==> config.mk <==
export PLATFORM = ihp-sg13g2
export DESIGN_NAME = frame_read_ctrl
export DESIGN_NICKNAME = d
export VERILOG_FILES = /design/src/rtl/frame_pkg.sv /design/src/rtl/frame_read_ctrl.sv
export SDC_FILE = /design/constraint.sdc
export NUM_CORES = 1
export LEC_CHECK = 0
export BUFFER_PORTS_ARGS = -buffer_cell sg13g2_buf_1
export CORE_MARGIN = 25
export CORE_UTILIZATION = 43
export DETAILED_ROUTE_END_ITERATION = 6
export GPL_ROUTABILITY_DRIVEN = 0
export GPL_TIMING_DRIVEN = 1
export PLACE_DENSITY = 0.7
export RECOVER_POWER = 25
export SYNTH_ARGS = -nofsm -noshare
export SYNTH_HDL_FRONTEND = slang
export SYNTH_SLANG_ARGS = --single-unit
export TNS_END_PERCENT = 50
==> constraint.sdc <==
create_clock -name clk -period 3.9 [get_ports clk]
set_input_delay 0.78 -clock clk [delete_from_list [all_inputs] [get_ports clk]]
set_output_delay 0.78 -clock clk [all_outputs]
set_load 0.05 [all_outputs]
==> src/rtl/frame_pkg.sv <==
// Shared constants and FSM state type for the frame read path and frame_fifo users.
package frame_pkg;

    localparam int DATA_W     = 256;
    localparam int FIFO_DEPTH = 256;
    localparam int MAX_BURST  = 16;

    typedef enum logic [2:0] {
        IDLE,
        CHECK,
        ISSUE,
        DRAIN,
        FINISH
    } frc_state_t;

endpackage

==> src/rtl/frame_read_ctrl.sv <==
// Issues Avalon-MM burst reads for one frame and streams the returned beats into frame_fifo,
// holding off each burst until the FIFO is guaranteed to have room for it.
module frame_read_ctrl #(
    parameter int ADDR_W     = 29,
    parameter int DATA_W     = frame_pkg::DATA_W,
    parameter int WORDS_W    = 20,
    parameter int MAX_BURST  = frame_pkg::MAX_BURST,
    parameter int BC_W       = 5,
    parameter int FIFO_DEPTH = frame_pkg::FIFO_DEPTH,
    parameter int USEDW_W    = 8,
    parameter int SLACK      = 4
) (
    input  logic               clk,
    input  logic               rst,
    input  logic               start_i,
    input  logic [ADDR_W-1:0]  frame_base_i,
    input  logic [WORDS_W-1:0] frame_words_i,
    output logic               busy_o,
    output logic               done_o,
    output logic               err_o,
    output logic [ADDR_W-1:0]  avm_address_o,
    output logic               avm_read_o,
    output logic [BC_W-1:0]    avm_burstcount_o,
    input  logic               avm_waitrequest_i,
    input  logic               avm_readdatavalid_i,
    input  logic [DATA_W-1:0]  avm_readdata_i,
    output logic [DATA_W-1:0]  fifo_data_o,
    output logic               fifo_wrreq_o,
    input  logic [USEDW_W-1:0] fifo_wrusedw_i,
    input  logic               fifo_wrfull_i
);
    import frame_pkg::*;

    localparam int OUT_W = USEDW_W + 1;
    // Two extra bits so usedw + outstanding + burst can never wrap before the compare.
    localparam int SUM_W = USEDW_W + 2;
    localparam logic [SUM_W-1:0] LIMIT = SUM_W'(FIFO_DEPTH - SLACK);

    frc_state_t         state_q;
    logic [ADDR_W-1:0]  addr_q;
    logic [WORDS_W-1:0] remain_q;
    logic [OUT_W-1:0]   outstanding_q, outstanding_d;
    logic [BC_W-1:0]    bc_q;
    logic               rd_q;
    logic               busy_q;
    logic               done_q;
    logic               err_q;
    logic               wr_q;
    logic [DATA_W-1:0]  data_q;

    logic [BC_W-1:0]    burst;
    logic [SUM_W-1:0]   need;
    logic               fits;
    logic               accept;
    logic               beat_ok;
    logic               err_evt;

    always_comb begin
        burst = (remain_q >= WORDS_W'(MAX_BURST)) ? BC_W'(MAX_BURST) : remain_q[BC_W-1:0];
        need  = SUM_W'(fifo_wrusedw_i) + SUM_W'(outstanding_q) + SUM_W'(burst);
        fits  = (need <= LIMIT);
        accept  = rd_q && !avm_waitrequest_i;
        // A beat with nothing outstanding is unsolicited; it is dropped, not written.
        beat_ok = avm_readdatavalid_i && (outstanding_q != '0);
        err_evt = (avm_readdatavalid_i && (outstanding_q == '0)) || (wr_q && fifo_wrfull_i);
        outstanding_d = outstanding_q
                      + (accept  ? OUT_W'(bc_q) : '0)
                      - (beat_ok ? OUT_W'(1)    : '0);
    end

    always_ff @(posedge clk) begin
        if (rst) begin
            wr_q          <= 1'b0;
            data_q        <= '0;
            outstanding_q <= '0;
        end else begin
            wr_q          <= beat_ok;
            data_q        <= avm_readdata_i;
            outstanding_q <= outstanding_d;
        end
    end

    always_ff @(posedge clk) begin
        if (rst) begin
            state_q  <= IDLE;
            addr_q   <= '0;
            remain_q <= '0;
            bc_q     <= '0;
            rd_q     <= 1'b0;
            busy_q   <= 1'b0;
            done_q   <= 1'b0;
            err_q    <= 1'b0;
        end else begin
            done_q <= 1'b0;
            if (err_evt) begin
                err_q <= 1'b1;
            end
            case (state_q)
                IDLE: begin
                    if (start_i) begin
                        addr_q   <= frame_base_i;
                        remain_q <= frame_words_i;
                        busy_q   <= 1'b1;
                        err_q    <= err_evt;
                        state_q  <= (frame_words_i == '0) ? FINISH : CHECK;
                    end
                end
                CHECK: begin
                    if (fits) begin
                        rd_q    <= 1'b1;
                        bc_q    <= burst;
                        state_q <= ISSUE;
                    end
                end
                ISSUE: begin
                    if (!avm_waitrequest_i) begin
                        rd_q     <= 1'b0;
                        addr_q   <= addr_q + ADDR_W'(bc_q);
                        remain_q <= remain_q - WORDS_W'(bc_q);
                        state_q  <= (remain_q == WORDS_W'(bc_q)) ? DRAIN : CHECK;
                    end
                end
                DRAIN: begin
                    // The last beat still sits in the output register for one cycle.
                    if ((outstanding_q == '0) && !wr_q) begin
                        state_q <= FINISH;
                    end
                end
                FINISH: begin
                    done_q  <= 1'b1;
                    busy_q  <= 1'b0;
                    state_q <= IDLE;
                end
                default: state_q <= IDLE;
            endcase
        end
    end

    assign busy_o           = busy_q;
    assign done_o           = done_q;
    assign err_o            = err_q;
    assign avm_address_o    = addr_q;
    assign avm_read_o       = rd_q;
    assign avm_burstcount_o = bc_q;
    assign fifo_data_o      = data_q;
    assign fifo_wrreq_o     = wr_q;

endmodule
== Word-level counts from Yosys, hierarchy flattened ==
Index checks and enable logic that the tools add are counted.
W data, S select, Z words.
Storage, ports and cells
  input port bits: 319
  logic and storage cells: 73
  register bits after elaboration: 327
Cells by class
  magnitude comparators: 2
  add/subtract/negate cells: 6
  equal/unequal tests: 9
  reduce and logical (&&, ||, !) cells: 20
  muxes and demuxes: 25
Operators with widths (number)
  $mux W29: 2
  $pmux W29 S2: 1
  $mux W20: 2
  $pmux W20 S2: 1
  $add A29 B5 Y29: 1
  $eq A20 B5 Y1: 1
  $ge A20 B5 Y1 const B: 1
  $logic_not A20 Y1: 1
  $sub A20 B5 Y20: 1
  $mux W3: 5
  $pmux W3 S4: 1
  $add A10 B5 Y10: 1
  $add A8 B9 Y10: 1
  $le A10 B8 Y1 const B: 1
  $mux W5: 2
  $add A9 B5 Y9: 1
  $logic_not A9 Y1: 1
  $reduce_bool A9 Y1: 1
  $sub A9 B1 Y9: 1
  $mux W1: 8
  $ne A2 B2 Y1 const B: 4
  $eq A3 B2 Y1 const B: 2
  $reduce_and A3 Y1: 2
  $reduce_bool A2 Y1: 3
  10 further kinds: 17

== Longest topological paths before layout ==
Gate-level depths: netlist (run 1).
  word-level depth: 6
  depth in mapped cells: 15
  gate-level depth less buffers: 10

== Worst setup path after synthesis (run 1) ==
No wires, ideal clock.
  path kind: in2reg
  from: in fifo_wrusedw_i[1]
  to: reg state_q[0]
  cell stages on the path: 12
  required time: 3.780 ns
  path slack: 1.670 ns
  library setup time: 0.120 ns
  arrival: 2.109 ns
  path through: xnor2_1 > xnor2_1 > and4_1 > a21o_1 > a221oi_1 > or3_1 > nor4_1 > a221oi_1 > buf_4 > buf_16 > o21ai_1 > nor2b_1
On the way
  cells in the longest elaborated chain, start to end: 5
Ends and longest elaborated chain
  from (decl): line frame_read_ctrl.sv:29  | input logic [USEDW_W-1:0] fifo_wrusedw_i,
  $add A8 B9 Y10: line frame_read_ctrl.sv:60  | need = SUM_W'(fifo_wrusedw_i) + SUM_W'(outstanding_q) + SUM_W'(burst);
  $add A10 B5 Y10: line frame_read_ctrl.sv:60
  $le A10 B8 Y1: line frame_read_ctrl.sv:61  | fits = (need <= LIMIT);
  $ne A2 B2 Y1 (no line)
  $reduce_and A4 Y1 (no line)
  to (signal assigned): line frame_read_ctrl.sv:105  | state_q <= (frame_words_i == '0) ? FINISH : CHECK;
  to (signal assigned): line frame_read_ctrl.sv:120  | state_q <= (remain_q == WORDS_W'(bc_q)) ? DRAIN : CHECK;
  to (decl): line frame_read_ctrl.sv:39  | frc_state_t state_q;
Every way passes these cells.
A chain may end at the register's enable or synchronous reset.

== Final worst setup path (run 1) ==
  from: reg remain_q[5]
  to: reg bc_q[1], in the netlist avm_burstcount_o[1]
On the way
  cells in the longest elaborated chain, start to end: 5
Ends and longest elaborated chain
  from (decl): line frame_read_ctrl.sv:41  | logic [WORDS_W-1:0] remain_q;
  from (signal assigned): line frame_read_ctrl.sv:102  | remain_q <= frame_words_i;
  from (signal assigned): line frame_read_ctrl.sv:119  | remain_q <= remain_q - WORDS_W'(bc_q);
  $ge A20 B5 Y1 (*): line frame_read_ctrl.sv:59  | burst = (remain_q >= WORDS_W'(MAX_BURST)) ? BC_W'(MAX_BURST) : remain_q[BC_W-1:0];
  $mux W5 (*): line frame_read_ctrl.sv:59
  $add A10 B5 Y10: line frame_read_ctrl.sv:60
  $le A10 B8 Y1: line frame_read_ctrl.sv:61
  $reduce_and A2 Y1 (no line)
  to (signal assigned): line frame_read_ctrl.sv:111  | bc_q <= burst;
  to (decl): line frame_read_ctrl.sv:43  | logic [BC_W-1:0] bc_q;
Every way passes the cells marked *; elsewhere a longest branch is shown, timed or not.

==> impl_results.md, run 1 <==
* Fmax at 0.366 GHz
* ANT nets after route at 0
* Warnings, synthesis at 1
* CP max stage delay at 0.48 ns
* Die X at 295 µm
* Initial Utilization at 43.7%
* Global-route wire length before repair at 108 mm
* Register-to-Register Path Depth at 12
* Fraction of layout cells with a size suffix above 1 at under 10%
* Core ar. at 59200 µm²
* Root Driver: buf_8
* Filler Cell Count at 3090
* Max IR drop VDD at between 3 and 4 mV
* Vias in the first global route at 12500
* Post-place setup slack at 1.09 ns
* Final Hold Fails at 0
* Vias/cell at 5.25
* Mean routed wirelength per cell at 32.2 µm
* Final nets at ~2700
* Leakage at roughly 1700 nW
* Clock-pin slew on the worst setup and hold paths at 0.03 ns
* Finished Cell Area at around 35000 µm²
* Reg2reg setup slack at roughly 1.2 ns
* CTS buffer count at 50
* GR Overflow Total at 0
* Count of pins over their slew limit at 0
* Final worst slack at 1.17 ns
* Worst Max-Slew Pin Slew at 0.500 ns
* Post-DP Area at 32600 µm²
* Boundary Pins at just over 600
* HPWL after detailed placement at ~65 mm
* Reg2Reg Capture Point: avm_burstcount_o[1]
* Die height at 295 µm
* Power Dens Cells at between 200 and 300 nW/µm²
* Final wirelength at around 76 mm
* Ant diodes at 0
* Status: complete, no violations
* Commonest non-fill, non-tap cell in the layout: buf_1
* Port Buf Inserts at 613
* Most frequent cells in the layout: 724 x buf_1, 327 x dfrbpq_1, 327 x tiehi
* Worst skew pair latency at about 0.32 ns
* Post-CTS Setup Bufs at 0
* Final Critical Period at 2.73 ns
* Endpoints failing setup at 0
* Critical Path Fanout Max at 8
* MaxCap Viol Count at 0
* Slowest CP cell: nand4_1
* Iter 0 DRT Violations at 777
* Via count at approximately 12000
* Largest net degree at the start of global routing at 9
* Crit path DAT at 2.92 ns
* Startpoint Class: flip-flop
* Synthesized area per cell at between 15 and 20 µm²
* Slew Limit Headroom at between 80% and 90%
* Die area at roughly 87000 µm²
* Final worst path period share at 70.0%
* Hold Crit Class: flip-flop to flip-flop
* RSZ-0062 raised after global routing: false
* Max-fanout violation count at 0
* Setup TNS at 0 ns
* H-tree Lvls at 3
* Multi-input combinational cell area at 8670 µm²
* Cts hold-fix bufs at 0
* Post-Synthesis Cells at 1360
* CTS Buffer Depth at 3
* Crit. Startpoint: remain_q[5]
* Initial antenna violation count at 0
* Overall Global Routing Usage at 11.1%
* Ordered cell list for the critical path: nor4_2 > nand4_1 > nor2_2 > buf_1 > a21o_2 > a21oi_1 > o21ai_1 > o21ai_1 > a221oi_1 > buf_1 > nand4_1 > a21oi_1
* Required @ worst endpoint at 4.09 ns
* Synthesized cell area at 25900 µm²
* N_taps at 0
* First drt pass iteration count at 4
* CTS tree: built
* CTS sink cnt at 327
* Setup CP Type: flip-flop to flip-flop
* Area occupied by registers at 16000 µm²
* Post-Route Utilization at about three fifths
* Critical Path End Type: flip-flop
* Ys flop type: dfrbpq_1
* Post-route DRC at 0
* Seq/Total Area, Yosys at 61.9%
* Area Overhead vs Synth at 35.2%
* Synth unique cells at 38
* Num rows at 64
* Post-cts repair resize count at 0
* Worst r2r src: remain_q[5]
* CP endpoint: avm_burstcount_o[1]
* Synth Register Bits at 327
* Clock skew at 0.00933 ns
[cell usage after synthesis, types with 18 or more instances]
master | instances | area share (%)
dfrbpq_1 | 327 | 62
nor2b_1 | 281 | 9.9
o21ai_1 | 99 | 3.5
buf_1 | 81 | 2.3
nor2_1 | 70 | 2.0
a21oi_1 | 58 | 2.0
nand2_1 | 56 | 1.6
inv_1 | 50 | 1.1
nor3_1 | 40 | 1.4
xnor2_1 | 35 | 2.0
nand3_1 | 27 | 0.95
and2_1 | 25 | 0.88
a221oi_1 | 24 | 1.3
a22oi_1 | 24 | 1.0
nor4_1 | 18 | 0.76
[flip-flops by register name (all words and copies together) (netlist names)]
signal and cells:
fifo_data_o 256, avm_address_o 29, remain_q 20, outstanding_q 9, avm_burstcount_o 5, state_q 3, avm_read_o 1, busy_o 1
done_o 1, err_o 1, fifo_wrreq_o 1
[how the worst min path moves through the flow]
stage / from / end / slack [ns] / depth (start not counted)
floorplan: state_q[2] / state_q[2] / 0.28 / 1
global placement: err_o / err_o / 0.30 / 2
detailed placement: err_o / err_o / 0.31 / 2
CTS: err_o / err_o / 0.32 / 2
global route: err_o / err_o / 0.34 / 2
finish: err_o / err_o / 0.31 / 2
[layout make-up]
| type | count | area share [%] |
|---|---|---|
| Clock buffer | 57 | 6.83 |
| Clock inverter | 1 | 0.0156 |
| Inverter | 50 | 0.778 |
| Multi-Input combinational cell | 881 | 24.8 |
| Sequential cell | 327 | 45.8 |
| Tie cell | 327 | 6.78 |
| Timing Repair Buffer | 724 | 15.0 |
[metrics by stage]
step	hold WS, ns	power (mW)	instances
2_1_floorplan	0.278	6.83	1686
3_5_place_dp	0.311	7.40	2309
3_3_place_gp	0.301	7.35	2309
6_report	0.315	10.3	2367
4_1_cts	0.319	10.3	2367
5_1_grt	0.337	10.7	2367
[layer usage]
layer	part of all wire, %	GRT usage (%)	routed length [µm]	up-vias
Metal5	0.42	0.144	322	-
Metal1	-	-	-	6478
Metal4	2.5	0.232	1910	8
Metal2	51	26.7	39000	5641
Metal3	46	18.2	34800	296
[cells by family (layout without fill, tap and decap cells)]
group                  count (synthesis)  in the layout  synth area share [%]
buffers and inverters                151            832                  4.55
AND/OR/NAND/NOR                      604            604                  21.5
AO/OA/AOI/OAI                        219            219                  8.55
flip-flops                           327            327                  61.9
multiplexers                          15             15                  1.05
other                                  1            327                0.0280
XOR/XNOR                              43             43                  2.41
[critical path: cells and delay by family (launching register included)]
kind / cells / cell delay, ns
simple gates: 4 / 1.08
compound gates: 6 / 0.89
buf+inv: 2 / 0.42
flops: 1 / 0.21
[where the power goes]
part	switching, mW	internal [mW]	total, mW
logic	1.46	0.728	2.19
registers	0.208	4.99	5.20
clock network	1.00	1.95	2.95
total	2.67	7.67	10.3
Power figures use the tool's default switching activity.
==> inputs of run 2 (changes only) <==
==> constraint.sdc (replaced) <==
create_clock -name clk -period 2.6 [get_ports clk]
set_input_delay 0.52 -clock clk [delete_from_list [all_inputs] [get_ports clk]]
set_output_delay 0.52 -clock clk [all_outputs]
set_load 0.05 [all_outputs]
==> impl_results.md, run 2 (same netlist as run 1, synthesis figures left out) <==
* Critical Path End Type: flip-flop
* Max reg flops at 256
* Max-fanout violation count at 0
* Fraction of layout cells with a size suffix above 1 at approximately 3.0%
* Boundary Pins at 614
* Final worst path period share at 89.4%
* Count of pins over their slew limit at 0
* Commonest non-fill, non-tap cell in the layout: buf_1
* Hold Crit Class: flip-flop to flip-flop
* Slew Limit Headroom at 81.7%
* Min Hold Slack at between 0.3 and 0.4 ns
* Metal2 wire length at 38.2 mm
* Post-DP Area at approximately 33000 µm²
* Endpoints failing setup at 0
* WL Metal3 at ~35 mm
* Seq pwr share at 50.1%
* Initial Utilization at 43.7%
* Power Dens Cells at 443 nW/µm²
* Metal4 WL at 2.71 mm
* Area Overhead vs Synth at 35.4%
* Ant diodes at 0
* Finished Cell Area at 35000 µm²
* Final nets at 2687
* Vias in the first global route at 12800
* Required @ worst endpoint at 2.79 ns
* Die area at 87200 µm²
* HPWL after detailed placement at 65.4 mm
* Fmax at 0.430 GHz
* Iter 0 DRT Violations at 767
* Placed insts at roughly 2300
* Clock-pin slew on the worst setup and hold paths at 0.03 ns
* Status: complete, no violations
* Register-to-Register Path Depth at 12
* CTS Buffer Depth at 3
* Sw power at around 4 mW
* Root Driver: buf_8
* Mean routed wirelength per cell at 32.1 µm
* Clock power frac at between 20% and 30%
* Setup TNS at 0 ns
* First drt pass iteration count at 5
* Num rows at 64
* MaxCap Viol Count at 0
* Max IR drop VDD at approximately 6.7 mV
* Worst skew pair latency at approximately 0.33 ns
* Worst Max-Slew Pin Slew at between 0.4 and 0.5 ns
* Combinational Power Share at 21.3%
* Most frequent cells in the layout: 731 x buf_1, 327 x dfrbpq_1, 327 x tiehi
* Post-route DRC at 0
* Area occupied by registers at 16000 µm²
* Critical Path Fanout Max at 8
* Multi-input combinational cell area at 8670 µm²
* Filler Cell Count at 3080
* Clock skew at between 0.015 and 0.02 ns
* Post-CTS Setup Bufs at 0
* GR Overflow Total at 0
* Cts hold-fix bufs at 0
* Die height at 295 µm
* Via count at 12600
* Final Hold Fails at 0
* Leakage at 1720 nW
* Vias/cell at between 5 and 6
* CTS tree: built
* Overall Global Routing Usage at roughly 11%
* Die X at roughly 300 µm
* Internal Pwr Total at 11.5 mW
* Port Buf Inserts at 613
* Cell Count, Final, Fillers Out at 2374
* Net Sw Frac at 25.8%
* Initial antenna violation count at 0
* RSZ-0062 raised after global routing: false
* CTS sink cnt at 327
* Global-route wire length before repair at 109 mm
* H-tree Lvls at 3
* Setup CP Type: flip-flop to flip-flop
* ANT nets after route at 0
* Final Critical Period at 2.32 ns
* Core ar. at 59200 µm²
* Post-cts repair resize count at 0
* CTS buffer count at 50
* Startpoint Class: flip-flop
* Final wirelength at approximately 76 mm
* Crit path DAT at 2.51 ns
* N_taps at 0
* Hold path depth at 2
* Largest net degree at the start of global routing at 9
-- run 2: path summary, 6_finish.rpt --
path               startpoint  slack, ns                  end
setup reg to reg  remain_q[8]       0.28  avm_burstcount_o[0]
hold / removal          err_o       0.31                err_o
setup / recovery  remain_q[8]       0.28  avm_burstcount_o[0]
hold reg to reg         err_o       0.31                err_o
-- run 2: critical path, cell delays in order, from the launching register on --
cell and delay, ns:
dfrbpq_1 0.21, nor4_2 0.22, and4_1 0.35, buf_1 0.15, nand2_2 0.09, a21o_1 0.14, a221oi_1 0.14, or3_1 0.13
o21ai_1 0.05, a221oi_1 0.23, buf_1 0.20, nand4_1 0.15, a21oi_1 0.12
-- run 2: layer usage --
metal   GRT usage, %  part of all wire (%)
Metal5         0.296                  0.72
Metal4         0.411                   3.5
Metal3          18.2                    46
Metal2          26.7                    50
-- run 2: layout make-up --
class                      instances  share of cell area [%]
tie                              327                    6.77
timing repair buffer             731                    15.1
clock inverter                     1                  0.0155
multi-input combinational        881                    24.8
inverter                          50                   0.777
clock buffer                      57                    6.82
sequential                       327                    45.7
-- run 2: power groups by stage --
| stage | logic (mW) | registers [mW] | clock network, mW |
|---|---|---|---|
| 4_1_cts | 3.29 | 7.78 | 4.46 |
| 5_1_grt | 3.63 | 7.84 | 4.64 |
| 3_5_place_dp | 3.28 | 7.83 | 0 |
| 6_report | 3.31 | 7.78 | 4.43 |
| 3_3_place_gp | 3.22 | 7.81 | 0 |
| 2_1_floorplan | 1.93 | 8.32 | 0 |
-- run 2: metrics by stage --
step | utilization, % | setup WS (ns) | power [mW]
after floorplan | - | 0.597 | 10.3
after global placement | 55.1 | 0.306 | 11.0
after detailed placement | 55.1 | 0.225 | 11.1
after CTS | 59.2 | 0.288 | 15.5
after global routing | 59.2 | 0.0825 | 16.1
final | 59.2 | 0.275 | 15.5
